[src/rtl/router_pkg.sv]
// Shared header-field definitions, FSM state encoding and parity helper
// for the router source arbiter.
package router_pkg;

    localparam int HDR_LEN_MSB = 7;
    localparam int HDR_LEN_LSB = 2;
    localparam int HDR_ADDR_W  = 2;
    localparam logic [HDR_ADDR_W-1:0] ADDR_ILLEGAL = 2'b11;

    typedef enum logic [2:0] {
        IDLE,
        HDR,
        PAYLOAD,
        PAD,
        PARITY,
        GAP
    } state_e;

    function automatic logic [7:0] parity_next(input logic [7:0] acc, input logic [7:0] b);
        return acc ^ b;
    endfunction

    function automatic logic [5:0] hdr_len(input logic [7:0] hdr);
        return hdr[HDR_LEN_MSB:HDR_LEN_LSB];
    endfunction

    function automatic logic hdr_legal(input logic [7:0] hdr);
        return (hdr_len(hdr) != 6'd0) && (hdr[HDR_ADDR_W-1:0] != ADDR_ILLEGAL);
    endfunction

endpackage

[src/rtl/router_rr_arb.sv]
// Combinational round-robin picker: the first requester strictly after
// the pointer wins, searching upward with wrap.
module router_rr_arb #(
    parameter int NUM_SRC = 3,
    parameter int IDX_W   = $clog2(NUM_SRC)
) (
    input  logic [NUM_SRC-1:0] req,
    input  logic [IDX_W-1:0]   ptr,
    output logic [NUM_SRC-1:0] win_onehot,
    output logic [IDX_W-1:0]   win_idx,
    output logic               any_req
);

    int               cand;
    logic [IDX_W-1:0] cand_idx;

    always_comb begin
        win_onehot = '0;
        win_idx    = '0;
        any_req    = 1'b0;
        cand       = 0;
        cand_idx   = '0;
        for (int k = 1; k <= NUM_SRC; k++) begin
            cand     = (int'(ptr) + k) % NUM_SRC;
            cand_idx = IDX_W'(cand);
            if (!any_req && req[cand_idx]) begin
                any_req              = 1'b1;
                win_idx              = cand_idx;
                win_onehot           = '0;
                win_onehot[cand_idx] = 1'b1;
            end
        end
    end

endmodule

[src/rtl/router_src_arb.sv]
// Shares the router input port between NUM_SRC packet sources: round-robin
// grant per packet, parity generation, underrun padding and inter-packet gap.
module router_src_arb
    import router_pkg::*;
#(
    parameter int NUM_SRC    = 3,
    parameter int GAP_CYCLES = 2
) (
    input  logic                 clock,
    input  logic                 resetn,
    input  logic [NUM_SRC-1:0]   src_valid,
    input  logic [8*NUM_SRC-1:0] src_data,
    output logic [NUM_SRC-1:0]   src_ready,
    output logic [NUM_SRC-1:0]   src_abort,
    input  logic                 busy,
    input  logic                 err,
    output logic [7:0]           data_in,
    output logic                 pkt_valid,
    output logic [NUM_SRC-1:0]   grant,
    output logic                 hdr_err,
    output logic                 pkt_done,
    output logic                 pkt_err,
    output state_e               dbg_state
);

    localparam int IDX_W = $clog2(NUM_SRC);
    localparam int GAP_W = 3;
    localparam logic [GAP_W-1:0] GAP_LAST = GAP_W'(GAP_CYCLES - 1);
    localparam logic [IDX_W-1:0] RR_RESET = IDX_W'(NUM_SRC - 1);

    state_e             state_q, state_d;
    logic [NUM_SRC-1:0] grant_q, grant_d;
    logic [IDX_W-1:0]   rr_ptr_q, rr_ptr_d;
    logic [7:0]         out_byte_q, out_byte_d;
    logic               out_full_q, out_full_d;
    logic               pkt_valid_q, pkt_valid_d;
    logic [5:0]         remaining_q, remaining_d;
    logic [7:0]         parity_q, parity_d;
    logic [GAP_W-1:0]   gap_cnt_q, gap_cnt_d;
    logic               err_seen_q, err_seen_d;
    logic               hdr_err_q, hdr_err_d;
    logic               pkt_done_q, pkt_done_d;
    logic               pkt_err_q, pkt_err_d;
    logic [NUM_SRC-1:0] src_abort_q, src_abort_d;

    logic [NUM_SRC-1:0] arb_onehot;
    logic [IDX_W-1:0]   arb_idx;
    logic               arb_any;
    logic [7:0]         cur_byte;
    logic               cur_valid;
    logic               consume, can_load, take_state, take;

    router_rr_arb #(.NUM_SRC(NUM_SRC), .IDX_W(IDX_W)) u_rr_arb (
        .req        (src_valid),
        .ptr        (rr_ptr_q),
        .win_onehot (arb_onehot),
        .win_idx    (arb_idx),
        .any_req    (arb_any)
    );

    // The rr pointer always holds the current owner's index while granted.
    always_comb begin
        cur_byte  = 8'h00;
        cur_valid = 1'b0;
        for (int i = 0; i < NUM_SRC; i++) begin
            if (rr_ptr_q == IDX_W'(i)) begin
                cur_byte  = src_data[8*i +: 8];
                cur_valid = src_valid[i];
            end
        end
    end

    // Handshakes: a source byte moves at an edge where src_valid & src_ready;
    // a router byte moves at an edge where out_full & !busy. The output
    // register refills on the same edge it empties, so streams have no bubble.
    assign consume    = out_full_q && !busy;
    assign can_load   = !out_full_q || !busy;
    assign take_state = (state_q == HDR) || ((state_q == PAYLOAD) && (remaining_q != 6'd0));
    assign src_ready  = (take_state && can_load) ? grant_q : '0;
    assign take       = |(src_ready & src_valid);

    always_comb begin
        state_d     = state_q;
        grant_d     = grant_q;
        rr_ptr_d    = rr_ptr_q;
        out_byte_d  = out_byte_q;
        out_full_d  = out_full_q;
        pkt_valid_d = pkt_valid_q;
        remaining_d = remaining_q;
        parity_d    = parity_q;
        gap_cnt_d   = gap_cnt_q;
        err_seen_d  = err_seen_q;
        hdr_err_d   = 1'b0;
        pkt_done_d  = 1'b0;
        pkt_err_d   = 1'b0;
        src_abort_d = '0;
        case (state_q)
            IDLE: begin
                if (arb_any) begin
                    grant_d  = arb_onehot;
                    rr_ptr_d = arb_idx;
                    state_d  = HDR;
                end
            end
            HDR: begin
                if (take) begin
                    if (hdr_legal(cur_byte)) begin
                        out_byte_d  = cur_byte;
                        out_full_d  = 1'b1;
                        pkt_valid_d = 1'b1;
                        remaining_d = hdr_len(cur_byte);
                        parity_d    = cur_byte;
                        state_d     = PAYLOAD;
                    end else begin
                        hdr_err_d = 1'b1;
                        grant_d   = '0;
                        state_d   = IDLE;
                    end
                end
            end
            PAYLOAD: begin
                if (remaining_q != 6'd0) begin
                    if (take) begin
                        out_byte_d  = cur_byte;
                        out_full_d  = 1'b1;
                        pkt_valid_d = 1'b1;
                        parity_d    = parity_next(parity_q, cur_byte);
                        remaining_d = remaining_q - 6'd1;
                    end else if (consume) begin
                        // Underrun: the first pad byte replaces the missing one.
                        src_abort_d = grant_q;
                        out_byte_d  = 8'h00;
                        pkt_valid_d = 1'b1;
                        remaining_d = remaining_q - 6'd1;
                        state_d     = PAD;
                    end
                end else if (consume) begin
                    out_byte_d  = parity_q;
                    pkt_valid_d = 1'b0;
                    state_d     = PARITY;
                end
            end
            PAD: begin
                if (consume) begin
                    if (remaining_q != 6'd0) begin
                        out_byte_d  = 8'h00;
                        pkt_valid_d = 1'b1;
                        remaining_d = remaining_q - 6'd1;
                    end else begin
                        out_byte_d  = parity_q;
                        pkt_valid_d = 1'b0;
                        state_d     = PARITY;
                    end
                end
            end
            PARITY: begin
                if (consume) begin
                    out_byte_d  = 8'h00;
                    out_full_d  = 1'b0;
                    pkt_valid_d = 1'b0;
                    gap_cnt_d   = '0;
                    err_seen_d  = 1'b0;
                    state_d     = GAP;
                end
            end
            GAP: begin
                err_seen_d = err_seen_q | err;
                if (!busy) begin
                    if (gap_cnt_q == GAP_LAST) begin
                        pkt_done_d = 1'b1;
                        pkt_err_d  = err_seen_q | err;
                        grant_d    = '0;
                        state_d    = IDLE;
                    end else begin
                        gap_cnt_d = gap_cnt_q + 3'd1;
                    end
                end
            end
            default: state_d = IDLE;
        endcase
    end

    always_ff @(posedge clock or negedge resetn) begin
        if (!resetn) begin
            state_q     <= IDLE;
            grant_q     <= '0;
            rr_ptr_q    <= RR_RESET;
            out_byte_q  <= 8'h00;
            out_full_q  <= 1'b0;
            pkt_valid_q <= 1'b0;
            remaining_q <= 6'd0;
            parity_q    <= 8'h00;
            gap_cnt_q   <= '0;
            err_seen_q  <= 1'b0;
            hdr_err_q   <= 1'b0;
            pkt_done_q  <= 1'b0;
            pkt_err_q   <= 1'b0;
            src_abort_q <= '0;
        end else begin
            state_q     <= state_d;
            grant_q     <= grant_d;
            rr_ptr_q    <= rr_ptr_d;
            out_byte_q  <= out_byte_d;
            out_full_q  <= out_full_d;
            pkt_valid_q <= pkt_valid_d;
            remaining_q <= remaining_d;
            parity_q    <= parity_d;
            gap_cnt_q   <= gap_cnt_d;
            err_seen_q  <= err_seen_d;
            hdr_err_q   <= hdr_err_d;
            pkt_done_q  <= pkt_done_d;
            pkt_err_q   <= pkt_err_d;
            src_abort_q <= src_abort_d;
        end
    end

    assign data_in   = out_byte_q;
    assign pkt_valid = pkt_valid_q;
    assign grant     = grant_q;
    assign hdr_err   = hdr_err_q;
    assign pkt_done  = pkt_done_q;
    assign pkt_err   = pkt_err_q;
    assign src_abort = src_abort_q;
    assign dbg_state = state_q;

endmodule
[config.mk]
export PLATFORM = ihp-sg13g2
export DESIGN_NAME = router_src_arb
export DESIGN_NICKNAME = d
export VERILOG_FILES = /design/src/rtl/router_pkg.sv /design/src/rtl/router_rr_arb.sv /design/src/rtl/router_src_arb.sv
export SDC_FILE = /design/constraint.sdc
export NUM_CORES = 1
export LEC_CHECK = 0
export BUFFER_PORTS_ARGS = -buffer_cell sg13g2_buf_2
export CORE_UTILIZATION = 58
export DETAILED_ROUTE_END_ITERATION = 8
export GPL_ROUTABILITY_DRIVEN = 0
export GPL_TIMING_DRIVEN = 0
export MAX_ROUTING_LAYER = Metal4
export PLACE_DENSITY = 0.83
export SETUP_SLACK_MARGIN = 0.05
export SLEW_MARGIN = 0
export SYNTH_ARGS = -nofsm -noshare
export SYNTH_HDL_FRONTEND = slang
export SYNTH_SLANG_ARGS = --single-unit
[constraint.sdc]
create_clock -name clock -period 2 [get_ports clock]
set_input_delay 0 -clock clock [delete_from_list [all_inputs] [get_ports clock]]
set_output_delay 0 -clock clock [all_outputs]
set_load 0.005 [all_outputs]
# Yosys cells after proc, flatten, opt, wreduce, memory -nomap -nowiden

Cells that the tools add are included.

Register bits: 42
Bits of input ports: 31
Word-level logic and storage cells: 186

Add/subtract/negate cells: 5
Div/mod/pow operators: 3
Order comparisons: 6
Equality and inequality tests: 26
Muxes and demuxes: 93
Bitwise operators: 3
Reduce and logical (&&, ||, !) cells: 36

Operator list:

| cell                  | number |
|---|---|
| $mux 8                | 13 |
| $mod 32x3->32 const B | 3 |
| $mux 3                | 25 |
| $mux 6                | 7 |
| $pmux 8 s4            | 1 |
| $mux 1                | 29 |
| $ne 2x2->1 const B    | 12 |
| $pmux 3 s6            | 1 |
| $pmux 6 s3            | 1 |
| $pmux 8 s2            | 1 |
| $reduce_and 5->1      | 3 |
| $reduce_and 6->1      | 2 |
| $reduce_bool 6->1     | 2 |
| $reduce_and 10->1     | 1 |
| $logic_and 1x1->1     | 9 |
| $lt 2x3->1 const B    | 3 |
| $pmux 3 s3            | 1 |
| $reduce_bool 3->1     | 3 |
| $mux 2                | 4 |
| $xor 8x8->8           | 1 |
| $reduce_and 7->1      | 1 |
| $add 2x2->3 const B   | 2 |
| $bmux 1 s2            | 3 |
| $demux 1 s2           | 3 |
| other kinds (28)      | 41 |

# Depth between registers and ports, before layout

Gate-level depths: netlist of the first run.

Depth in word-level cells: 13
Gate-level depth with buffers: 10

# Modules after synthesis

A second synthesis of the first run with hierarchy kept.

Cell total of the unflattened synthesis: 367
Area total of the unflattened synthesis: 5362.7 um^2

Modules (own cells, without submodules):

| module         | instances | cells an instance | area each (um^2) |
|---|---|---|---|
| router_src_arb | 1         | 351               | 5228.4 |
| router_rr_arb  | 1         | 16                | 134.3 |

# Worst setup path before layout of the first run

No wires, ideal clock.

Path kind: flip-flop to flip-flop
Start point: reg rr_ptr_q[0]
End point: reg out_byte_q[6] (netlist: data_in[6])
Setup time: 0.122 ns
Arrival time: 1.419 ns
Slack: 0.459 ns
Cell stages (with the launch flop): 11
Cells stage by stage: dfrbpq_1 buf_16 buf_16 nor2_2 a22oi_1 and4_2 a221oi_1 buf_4 and2_1 buf_8 mux2_1

Longest elaborated chain between the ends: 8
Elaborated cells between the ends (all ways): 16

RTL lines:

| item                                            | RTL line              | RTL |
|---|---|---|
| from (decl)                                     | router_src_arb.sv:33  | `logic [IDX_W-1:0] rr_ptr_q, rr_ptr_d;` |
| from (signal assigned)                          | router_src_arb.sv:202 | `rr_ptr_q <= rr_ptr_d;` |
| $logic_not 2->1                                 | router_src_arb.sv:66  | `if (rr_ptr_q == IDX_W'(i)) begin` |
| $mux 8 (2 in a row)                             | router_src_arb.sv:66  |  |
| $mux 8 (*)                                      | router_src_arb.sv:66  |  |
| $reduce_bool 6->1 or $ne 2x2->1 (tied branches) | router_pkg.sv:28      | `return (hdr_len(hdr) != 6'd0) && (hdr[HDR_ADDR_W-1:0] != ADDR_ILLEGAL);` |
| $logic_and 1x1->1                               | router_pkg.sv:28      |  |
| $ne 2x1->1 (no line)                            | -                     |  |
| $reduce_and 5->1 (no line)                      | -                     |  |
| to (signal assigned)                            | router_src_arb.sv:203 | `out_byte_q <= out_byte_d;` |
| to (decl)                                       | router_src_arb.sv:34  | `logic [7:0] out_byte_q, out_byte_d;` |

Every way passes the cells marked *; elsewhere a longest branch is shown, timed or not. The select of a mux whose other input is x is not followed.
A chain may end at the register's enable or synchronous reset.

# Worst setup path after layout of the first run

Ends and elaborated chain as after synthesis.

==> flow_metrics.tcl, run 1 <==
set metrics [dict create \
    clock_tree.buffer_depth 2 \
    multi_input_comb_area_um2 2840 \
    cts_tree "done" \
    initial_drc_count 299 \
    synthesis.area_um2 5290 \
    placeableCoreArea_um2 8620 \
    critical_path.max_stage_delay_ps 210 \
    hp-class "input port to flop" \
    final_net_count 506 \
    postSynthAreaPerCell_um2 14.1 \
    io_pins 55 \
    reg2reg_slack_ps 140 \
    worstSetupStartpointType "flop" \
    grt_start_max_net_pins 9 \
    routed_wl_um 12000 \
    power-per-cell-area_nw_per_um2 687 \
    numPortBuffers 53 \
    length_of_routed_metal3_wiring_um 5320 \
    max-vdd-ir-drop_mv 6.13 \
    cts_made_buffers 9 \
    timing.final.max_slew_violations 0 \
    clock_tree.htree_level_count 3 \
    grt_pass1_wl_um 19100 \
    outcome "completed" \
    whs_ps 17.2 \
    max_clock_freq_ghz 0.538 \
    tapcell.inserted 0 \
    clk_latency_ps 230 \
    critPathKind "flop to flop" \
    register_area_um2 2060 \
    antenna_diode_count 0 \
    net_count_synth 406 \
    dieHeight_um 131 \
    timing.critical_path.cells "buf_16, buf_16, buf_2, mux2_2, mux2_1, nor4_2, a221oi_1, buf_4, buf_4, and2_1, buf_8, mux2_1" \
    vias_in_the_first_global_route 3144 \
    final_core_util 0.728 \
    row_count 24 \
    max_cap_viol_count 0 \
    routed_wire_length_per_instance_um 25.1 \
    timing.critical_path.fanout_max 8 \
    fanout_violations 0 \
    worst_pin_slew_ps 602 \
    min_period_over_period 0.929 \
    vias 3134 \
    dieWidth_um 131 \
    unrepaired_setup_endpoints_after_global_routing "true" \
    critical_path.endpoint_type "flop" \
    final_hold_viol_count 0 \
    critical_path_arrival_ps 1970 \
    detail_route.wirelength.metal2_um 5770 \
    dr.pass1.iters 4 \
    period_minus_slack_ps 1860 \
    worst_ep_required_time_ps 2110 \
    slowest_stage "sg13g2_dfrbpq_1" \
    fin_cells 479 \
    die_area_um2 17000 \
    synth.yosys.warnings 1 \
    grt_overflow_total 0 \
    clkSinkCount 42 \
    static-leakage-power_nw 184 \
    final_layout_size_suffix_gt1_frac 0.194 \
    setup-violations-final 0 \
    dp.final_hpwl_um 9250 \
    placed_cells 452 \
    netlist-cell-type-count 34 \
    wl_metal4_um 920 \
    ys_ff_latch 42 \
    via_per_inst 6.54 \
    worst_clock_skew_ps 7.92 \
    route.detailed.drc 0 \
    antenna_found_initial 0 \
    cts.root.buffer_cell "sg13g2_buf_4" \
    top_signal_layer_used "Metal4" \
    starting_density_of_the_core 0.614 \
    syn2layout_area_growth_pct 18.6 \
    seq_area_frac_synth 0.389 \
    max_slew_margin 0.760 \
    fillers 427 \
    groute.usage.overall 0.135 \
    antenna_viol_nets_final 0 \
    post_synth_inst_count 375 \
    clk_transition_reported_paths_ps 50 \
]
-- cells by family after synthesis --
group / Yosys count / share of synthesized area
xor gates and xnor gates: 1 / 0.00274
AOI/OAI and AO/OA: 136 / 0.266
DFF: 42 / 0.389
buffers and inverters: 54 / 0.0820
muxes: 14 / 0.0507
and+or+nand+nor: 128 / 0.210
-- final timing paths --
check,end,depth (start not counted),startpoint
min reg2reg,parity_q[3],2,parity_q[3]
min,grant[1],3,src_valid[1]
max in group asynchronous,parity_q[4],4,resetn
max,data_in[6],12,rr_ptr_q[0]
min in group asynchronous,remaining_q[4],2,resetn
max reg2reg,data_in[6],12,rr_ptr_q[0]
-- registers in the layout, indices dropped and copies added, names as in the netlist --
signal	flops
pkt_done	1
grant	3
src_abort	3
rr_ptr_q	2
parity_q	8
hdr_err	1
gap_cnt_q	3
err_seen_q	1
dbg_state	3
out_full_q	1
remaining_q	6
pkt_valid	1
data_in	8
pkt_err	1
-- cell type report --
| class | count | share of cell area |
|---|---|---|
| Multi-Input combinational cell | 279 | 0.452 |
| Sequential cell | 42 | 0.328 |
| Timing Repair Buffer | 89 | 0.125 |
| Buffer | 21 | 0.0407 |
| Inverter | 33 | 0.0286 |
| Clock buffer | 9 | 0.0208 |
| Clock inverter | 6 | 0.00520 |
-- critical path: cells and delay by family, from the launching register on --
kind / cells / cell delay, ps
compound gates: 1 / 180
flops: 1 / 210
buf+inv: 6 / 630
simple gates: 2 / 200
mux: 3 / 520
-- where the power goes --
part	internal [mW]	total, mW	switching (mW)
logic	0.928	2.18	1.26
clock network	0.174	0.371	0.196
registers	1.60	1.76	0.157
-- synth_stat cells --
cell	count	area share
sg13g2_a21oi_2	1	0.0027
sg13g2_nor2b_1	9	0.015
sg13g2_nand2_1	23	0.032
sg13g2_and4_2	1	0.0031
sg13g2_and2_1	11	0.019
sg13g2_or2_1	3	0.0051
sg13g2_a22oi_1	29	0.059
sg13g2_nand3_1	10	0.017
sg13g2_mux2_1	6	0.021
sg13g2_or2_2	1	0.0021
sg13g2_and3_1	2	0.0048
sg13g2_o21ai_1	40	0.069
sg13g2_and4_1	2	0.0055
sg13g2_buf_8	1	0.0045
sg13g2_nand4_1	1	0.0021
sg13g2_inv_1	33	0.034
sg13g2_a221oi_1	11	0.030
sg13g2_nor3_2	1	0.0031
sg13g2_buf_2	1	0.0017
sg13g2_or3_1	1	0.0024
sg13g2_xor2_1	1	0.0027
sg13g2_mux2_2	8	0.030
sg13g2_a21o_1	16	0.038
sg13g2_nor2_2	2	0.0041
sg13g2_nand3b_1	1	0.0024
sg13g2_dfrbpq_1	42	0.39
sg13g2_nor4_1	4	0.0082
sg13g2_buf_16	2	0.017
sg13g2_a21oi_1	39	0.067
sg13g2_buf_1	16	0.022
sg13g2_nor2_1	36	0.049
sg13g2_nand2b_1	6	0.010
sg13g2_buf_4	1	0.0027
sg13g2_nor3_1	14	0.024
-- layer usage --
metal | up-vias | track usage
Metal1 | 1571 | -
Metal2 | 1419 | 0.244
Metal3 | 144 | 0.151
Metal4 | 0 | 0.00603
Metal5 | - | -
-- metrics by stage --
step | setup TNS (ps) | power [mW] | cell area [um^2] | worst slack (ps)
floorplan | 0 | 3.19 | 5290 | 459
finish | 0 | 4.31 | 6280 | 142
global placement | 0 | 3.68 | 5770 | 203
CTS | 0 | 4.22 | 6210 | 43.1
detailed placement | -2670 | 3.80 | 5950 | -243
global route | 0 | 4.58 | 6280 | 18.4
-- cells in the final DEF, fill, tap and decap left out, drive strengths merged --
| cell | netlist | final |
|---|---|---|
| buf | 21 | 116 |
| dfrbpq | 42 | 42 |
| o21ai | 40 | 40 |
| a21oi | 40 | 40 |
| inv | 33 | 39 |
| nor2 | 38 | 38 |
| a22oi | 29 | 29 |
| nand2 | 23 | 23 |
| a21o | 16 | 16 |
| nor3 | 15 | 15 |
| mux2 | 14 | 14 |
| and2 | 11 | 11 |
| a221oi | 11 | 11 |
| nand3 | 10 | 10 |
| nor2b | 9 | 9 |
| nand2b | 6 | 6 |
| nor4 | 4 | 4 |
| or2 | 4 | 4 |
| dlygate4sd3 | 0 | 3 |
| and4 | 3 | 3 |
| and3 | 2 | 2 |
| nand4 | 1 | 1 |
| xor2 | 1 | 1 |
| or3 | 1 | 1 |
| nand3b | 1 | 1 |
-- what timing repair did --
action	CTS	global route
hold endpoints to repair	4	0
setup endpoints to repair	24	18
setup buffers	6	3
pin swaps	6	2
hold buffers	3	0
gates resized for setup	3	11
cloned	0	0
(Power assumes the default switching activity.)
==> run 2, diff against run 1 <==
--- a/config.mk
+++ b/config.mk
@@ -6,6 +6,7 @@
 export NUM_CORES = 1
 export LEC_CHECK = 0
 export BUFFER_PORTS_ARGS = -buffer_cell sg13g2_buf_2
+export CORE_ASPECT_RATIO = 0.75
 export CORE_UTILIZATION = 58
 export DETAILED_ROUTE_END_ITERATION = 8
 export GPL_ROUTABILITY_DRIVEN = 0
==> run 2 against run 1 <==
  * Largest cell class unchanged
  * Register-to-register slack worse by 20 ps
  * Via count increased by 3.9%
  * Wire length is 5.1% higher
  * Combinational power about the same
  * Hold slack better by 3.1 ps
  * First-iteration DRC count rose by 11%
  * Clock power increased by 1%
  * Total power rose by 0.54%
==> flow_metrics.tcl, run 2 (synthesis gave the netlist of run 1 again) <==
set metrics [dict create \
    outcome "completed" \
    grt_overflow_total 0 \
    antenna_diode_count 0 \
    row_count 21 \
    setup-violations-final 0 \
    fanout_violations 0 \
    clock_tree.buffer_depth 2 \
    worstSetupStartpointType "flop" \
    initial_drc_count 332 \
    grt_start_max_net_pins 9 \
    layout.cell_area.non_filler_um2 6270 \
    max_cap_viol_count 0 \
    switching_share 0.377 \
    grt_pass1_wl_um 20400 \
    worst_pin_slew_ps 661 \
    syn2layout_area_growth_pct 18.5 \
    io_pins 55 \
    mostFrequentLayoutCells "sg13g2_buf_2, sg13g2_buf_1, sg13g2_dfrbpq_1" \
    groute.usage.overall 0.145 \
    timing.critical_path.fanout_max 8 \
    reg2reg_from "rr_ptr_q[0]" \
    timing.final.max_slew_violations 0 \
    die_area_um2 17100 \
    power.share.clock 0.087 \
    mostFrequentLayoutCell "sg13g2_buf_2" \
    post_dp_cell_area_um2 5950 \
    starting_density_of_the_core 0.607 \
    worst_clock_skew_ps 8.22 \
    antenna_viol_nets_final 0 \
    cts_tree "done" \
    unrepaired_setup_endpoints_after_global_routing "true" \
    period_minus_slack_ps 1880 \
    register_area_um2 2060 \
    clkSinkCount 42 \
    max_slew_margin 0.736 \
    antenna_found_initial 0 \
    worst-path-stages 13 \
    routed_wl_um 12600 \
    max_clock_freq_ghz 0.532 \
    route.detailed.drc 0 \
    timing.critical_path.cells "buf_16, buf_16, buf_2, nor2_2, buf_4, a22oi_1, and4_2, a221oi_1, buf_4, buf_4, and2_1, buf_8, mux2_1" \
    crit_family "buffers and inverters" \
    length_of_routed_metal3_wiring_um 6010 \
    critical_path_arrival_ps 2000 \
    hp-class "input port to flop" \
    pwr-share-seq 0.406 \
    dieWidth_um 145 \
    placeableCoreArea_um2 8730 \
    p_comb_frac 0.508 \
    final_layout_size_suffix_gt1_frac 0.187 \
    min_period_over_period 0.939 \
    cell_internal_pwr_mw 2.70 \
    numPortBuffers 53 \
    dp_slack_ps -225 \
    timing.critical_path.mode_cell "sg13g2_buf_4" \
    max-vdd-ir-drop_mv 14.5 \
    worst_setup_path_endpoint "data_in[6]" \
    reg2reg_slack_ps 120 \
    wl_metal4_um 983 \
    static-leakage-power_nw 194 \
    p_sw_mw 1.64 \
    slowest_stage "sg13g2_dfrbpq_1" \
    worstRegToRegCells 13 \
    via_per_inst 6.77 \
    clock_tree.htree_level_count 3 \
    dieHeight_um 118 \
    final_net_count 508 \
    detail_route.wirelength.metal2_um 5630 \
    cts_made_buffers 9 \
    power-per-cell-area_nw_per_um2 691 \
    timing.rr.end "data_in[6]" \
    tapcell.inserted 0 \
    crit_start "rr_ptr_q[0]" \
    clk_latency_ps 240 \
    final_hold_viol_count 0 \
    worst_ep_required_time_ps 2120 \
    multi_input_comb_area_um2 2820 \
    dr.pass1.iters 4 \
    critical_path.endpoint_type "flop" \
    critPathKind "flop to flop" \
    final_critical_path_setup_slack_ps 122 \
    dp.final_hpwl_um 9610 \
    routed_wire_length_per_instance_um 26.2 \
    cts.root.buffer_cell "sg13g2_buf_4" \
    vias_in_the_first_global_route 3226 \
    vias 3255 \
    cp_num_buf_inv 7 \
    fillers 405 \
    critical_path.max_stage_delay_ps 210 \
    clk_transition_reported_paths_ps 50 \
]
run 2: tightest hold or removal path, stage by stage:
cell and delay (ps):
sg13g2_buf_1 70, sg13g2_nor3_1 50, sg13g2_a21oi_1 50, sg13g2_o21ai_1 50
run 2: how the worst min path moves through the flow:
stage	from	endpoint	slack [ps]	cells past startpoint
6_report	busy	gap_cnt_q[0]	20	4
5_1_grt	busy	gap_cnt_q[0]	10	4
4_1_cts	busy	gap_cnt_q[0]	4	4
3_5_place_dp	err	pkt_err	200	3
3_3_place_gp	err	pkt_err	190	3
2_1_floorplan	resetn	data_in[0]	100	0
run 2: repair_timing:
item / in CTS / in global routing
setup buffers: 12 / 0
resized for setup: 4 / 7
pin swaps: 6 / 3
hold buffers: 3 / 0
endpoints found under the hold margin: 4 / 0
endpoints found under the setup margin: 27 / 18
run 2: power groups by stage:
stage | registers (mW) | clock network, mW | logic, mW
finish | 1.76 | 0.376 | 2.20
floorplan | 1.73 | 0 | 1.46
detailed placement | 1.77 | 0 | 2.05
global placement | 1.76 | 0 | 1.93
global route | 1.79 | 0.413 | 2.40
CTS | 1.76 | 0.381 | 2.12
run 2: stage by stage:
step	hold slack (ps)	cells	power (mW)	util	TNS, ps
after floorplan	97.0	375	3.19	-	0
after global placement	189	428	3.69	0.662	0
after detailed placement	197	452	3.82	0.682	-3500
after CTS	4.06	482	4.26	0.717	0
after global routing	11.2	481	4.61	0.719	0
final	20.3	481	4.33	0.719	0
run 2: area by class of cell:
| cell class | count | share of cell area |
|---|---|---|
| clock inverter | 6 | 0.00521 |
| inverter | 33 | 0.0286 |
| buffer | 21 | 0.0405 |
| multi-input combinational | 279 | 0.449 |
| clock buffer | 9 | 0.0208 |
| timing repair buffer | 91 | 0.128 |
| sequential | 42 | 0.328 |
run 2: routing by layer:
metal,vias to the layer above,share of wire,track usage
Metal2,1486,0.45,0.253
Metal4,0,0.078,0.000548
Metal3,186,0.48,0.171
Metal5,-,0,-
Metal1,1583,-,-
==> run 3, diff against run 2 <==
--- a/config.mk
+++ b/config.mk
@@ -7,12 +7,12 @@
 export LEC_CHECK = 0
 export BUFFER_PORTS_ARGS = -buffer_cell sg13g2_buf_2
 export CORE_ASPECT_RATIO = 0.75
-export CORE_UTILIZATION = 58
+export CORE_UTILIZATION = 55
 export DETAILED_ROUTE_END_ITERATION = 8
 export GPL_ROUTABILITY_DRIVEN = 0
 export GPL_TIMING_DRIVEN = 0
 export MAX_ROUTING_LAYER = Metal4
-export PLACE_DENSITY = 0.83
+export PLACE_DENSITY = 0.79
 export SETUP_SLACK_MARGIN = 0.05
 export SLEW_MARGIN = 0
 export SYNTH_ARGS = -nofsm -noshare
==> run 3 against run 2 <==
  * Count of clock-buffer cells in the layout unchanged
  * Global-route usage decreased by 1.1 points
  * Sequential cell count unchanged
  * Wire length decreased by 3.4%
  * Sequential share of layout area decreased by 0.10 points
  * Via count decreased by 3.9%
  * Register-to-register slack improved by 50 ps
  * Clock power about the same
  * Largest cell class unchanged
  * Largest power group unchanged
  * Highest routed layer unchanged
==> flow_metrics.tcl, run 3 (synthesis gave the netlist of run 1 again) <==
set metrics [dict create \
    outcome "completed" \
    antenna_viol_nets_final 0 \
    fanout_violations 0 \
    tapcell.inserted 0 \
    static-leakage-power_nw 231 \
    vias_in_the_first_global_route 3097 \
    slowest_stage "sg13g2_dfrbpq_1" \
    clock_tree.htree_level_count 3 \
    whs_ps 50.0 \
    unrepaired_setup_endpoints_after_global_routing "false" \
    critical_path_arrival_ps 1950 \
    clk_latency_ps 230 \
    setup-violations-final 0 \
    timing.final.max_slew_violations 0 \
    antenna_found_initial 0 \
    grt_pass1_wl_um 19500 \
    max-vdd-ir-drop_mv 6.53 \
    mostFrequentLayoutCell "sg13g2_buf_2" \
    cts_tree "done" \
    worst-path-stages 13 \
    vias 3128 \
    starting_density_of_the_core 0.564 \
    cts.root.buffer_cell "sg13g2_buf_4" \
    via_per_inst 6.53 \
    worstRegToRegCells 13 \
    antenna_diode_count 0 \
    syn2layout_area_growth_pct 18.9 \
    final_hold_viol_count 0 \
    dieHeight_um 120 \
    routed_wl_um 12200 \
    crit_family "buffers and inverters" \
    final_net_count 506 \
    cp_num_buf_inv 7 \
    layout.cell_area.non_filler_um2 6290 \
    critical_path.max_stage_delay_ps 210 \
    worst_pin_slew_ps 601 \
    min_period_over_period 0.917 \
    worst_setup_path_endpoint "data_in[6]" \
    max_clock_freq_ghz 0.545 \
    routed_wire_length_per_instance_um 25.5 \
    clkSinkCount 42 \
    mostFrequentLayoutCells "sg13g2_buf_2, sg13g2_buf_1, sg13g2_dfrbpq_1" \
    dp.final_hpwl_um 9440 \
    numPortBuffers 53 \
    clk_transition_reported_paths_ps 40 \
    multi_input_comb_area_um2 2830 \
    worst_clock_skew_ps 4.87 \
    worst_hold_startpoint "src_valid[2]" \
    placeableCoreArea_um2 9380 \
    hp-class "input port to flop" \
    crit_start "rr_ptr_q[0]" \
    initial_drc_count 236 \
    cts_made_buffers 9 \
    io_pins 55 \
    fillers 468 \
    post_dp_cell_area_um2 5950 \
    grt_overflow_total 0 \
    dieWidth_um 148 \
    die_area_um2 17800 \
    max_cap_viol_count 0 \
    timing.critical_path.cells "buf_16, buf_16, buf_2, nor2_2, buf_4, a22oi_1, and4_2, a221oi_1, buf_4, buf_4, and2_1, buf_8, mux2_1" \
    critPathKind "flop to flop" \
    timing.critical_path.mode_cell "sg13g2_buf_4" \
    power-per-cell-area_nw_per_um2 687 \
    timing.critical_path.fanout_max 8 \
    worstSetupStartpointType "flop" \
    register_area_um2 2060 \
    reg2reg_from "rr_ptr_q[0]" \
    period_minus_slack_ps 1830 \
    dr.pass1.iters 4 \
    grt_start_max_net_pins 9 \
    critical_path.endpoint_type "flop" \
    groute.usage.overall 0.134 \
    worst_ep_required_time_ps 2120 \
    row_count 22 \
    reg2reg_slack_ps 170 \
    timing.rr.end "data_in[6]" \
    route.detailed.drc 0 \
    clock_tree.buffer_depth 2 \
    final_layout_size_suffix_gt1_frac 0.194 \
    max_slew_margin 0.760 \
]
==> run 3: changes by cell type in the layout (fill, tap and decap cells not counted), sizes merged <==
cell	before	now
buf	118	115
dlygate4sd3	3	4
==> run 3: cell type report <==
cell class                      count  area share
Clock inverter                      6     0.00519
Buffer                             20      0.0392
Multi-Input combinational cell    279       0.449
Timing Repair Buffer               90       0.130
Clock buffer                        9      0.0208
Sequential cell                    42       0.327
Inverter                           33      0.0285
==> run 3: stage by stage <==
stage	utilization	setup slack (ps)	setup TNS [ps]	std cells	total power, mW
floorplan	-	459	0	375	3.19
global placement	0.615	187	0	428	3.70
detailed placement	0.634	-200	-2880	452	3.82
CTS	0.663	62.8	0	477	4.23
global route	0.671	40.7	0	479	4.60
finish	0.671	167	0	479	4.32
==> run 3: worst min path at each step <==
| stage | to | cells after the start |
|---|---|---|
| 2_1_floorplan | data_in[0] | 0 |
| 3_3_place_gp | pkt_err | 3 |
| 3_5_place_dp | pkt_err | 3 |
| 4_1_cts | grant[2] | 4 |
| 5_1_grt | grant[2] | 4 |
| 6_report | grant[2] | 4 |
==> run 3: where the power goes <==
group          switching [mW]  internal [mW]  total (mW)
sequential              0.159           1.60        1.76
clock                   0.198          0.174       0.373
combinational            1.26          0.931        2.19
total                    1.62           2.70        4.32
==> run 3: worst register-to-register path, delay by kind of cell, from the launching register on <==
family | cells | stage delay (ps)
buffers and inverters | 7 | 720
and+or+nand+nor | 3 | 350
AOI/OAI and AO/OA | 2 | 270
DFF | 1 | 210
muxes | 1 | 160
==> run 3: routing by layer <==
| layer | vias to the layer above | global-route usage | wire length (um) |
|---|---|---|---|
| Metal2 | 1432 | 0.224 | 5650 |
| Metal4 | 0 | 0.00159 | 692 |
| Metal1 | 1570 | - | - |
| Metal5 | - | - | 0 |
| Metal3 | 126 | 0.165 | 5860 |
==> run 3: timing repair <==
action                                 4_1_cts  5_1_grt
hold buffers                                 4        0
resized for setup                            2       11
setup endpoints to repair                   24       19
gates cloned                                 0        0
pin swaps                                    6        5
setup buffers                                6        3
endpoints found under the hold margin        5        0
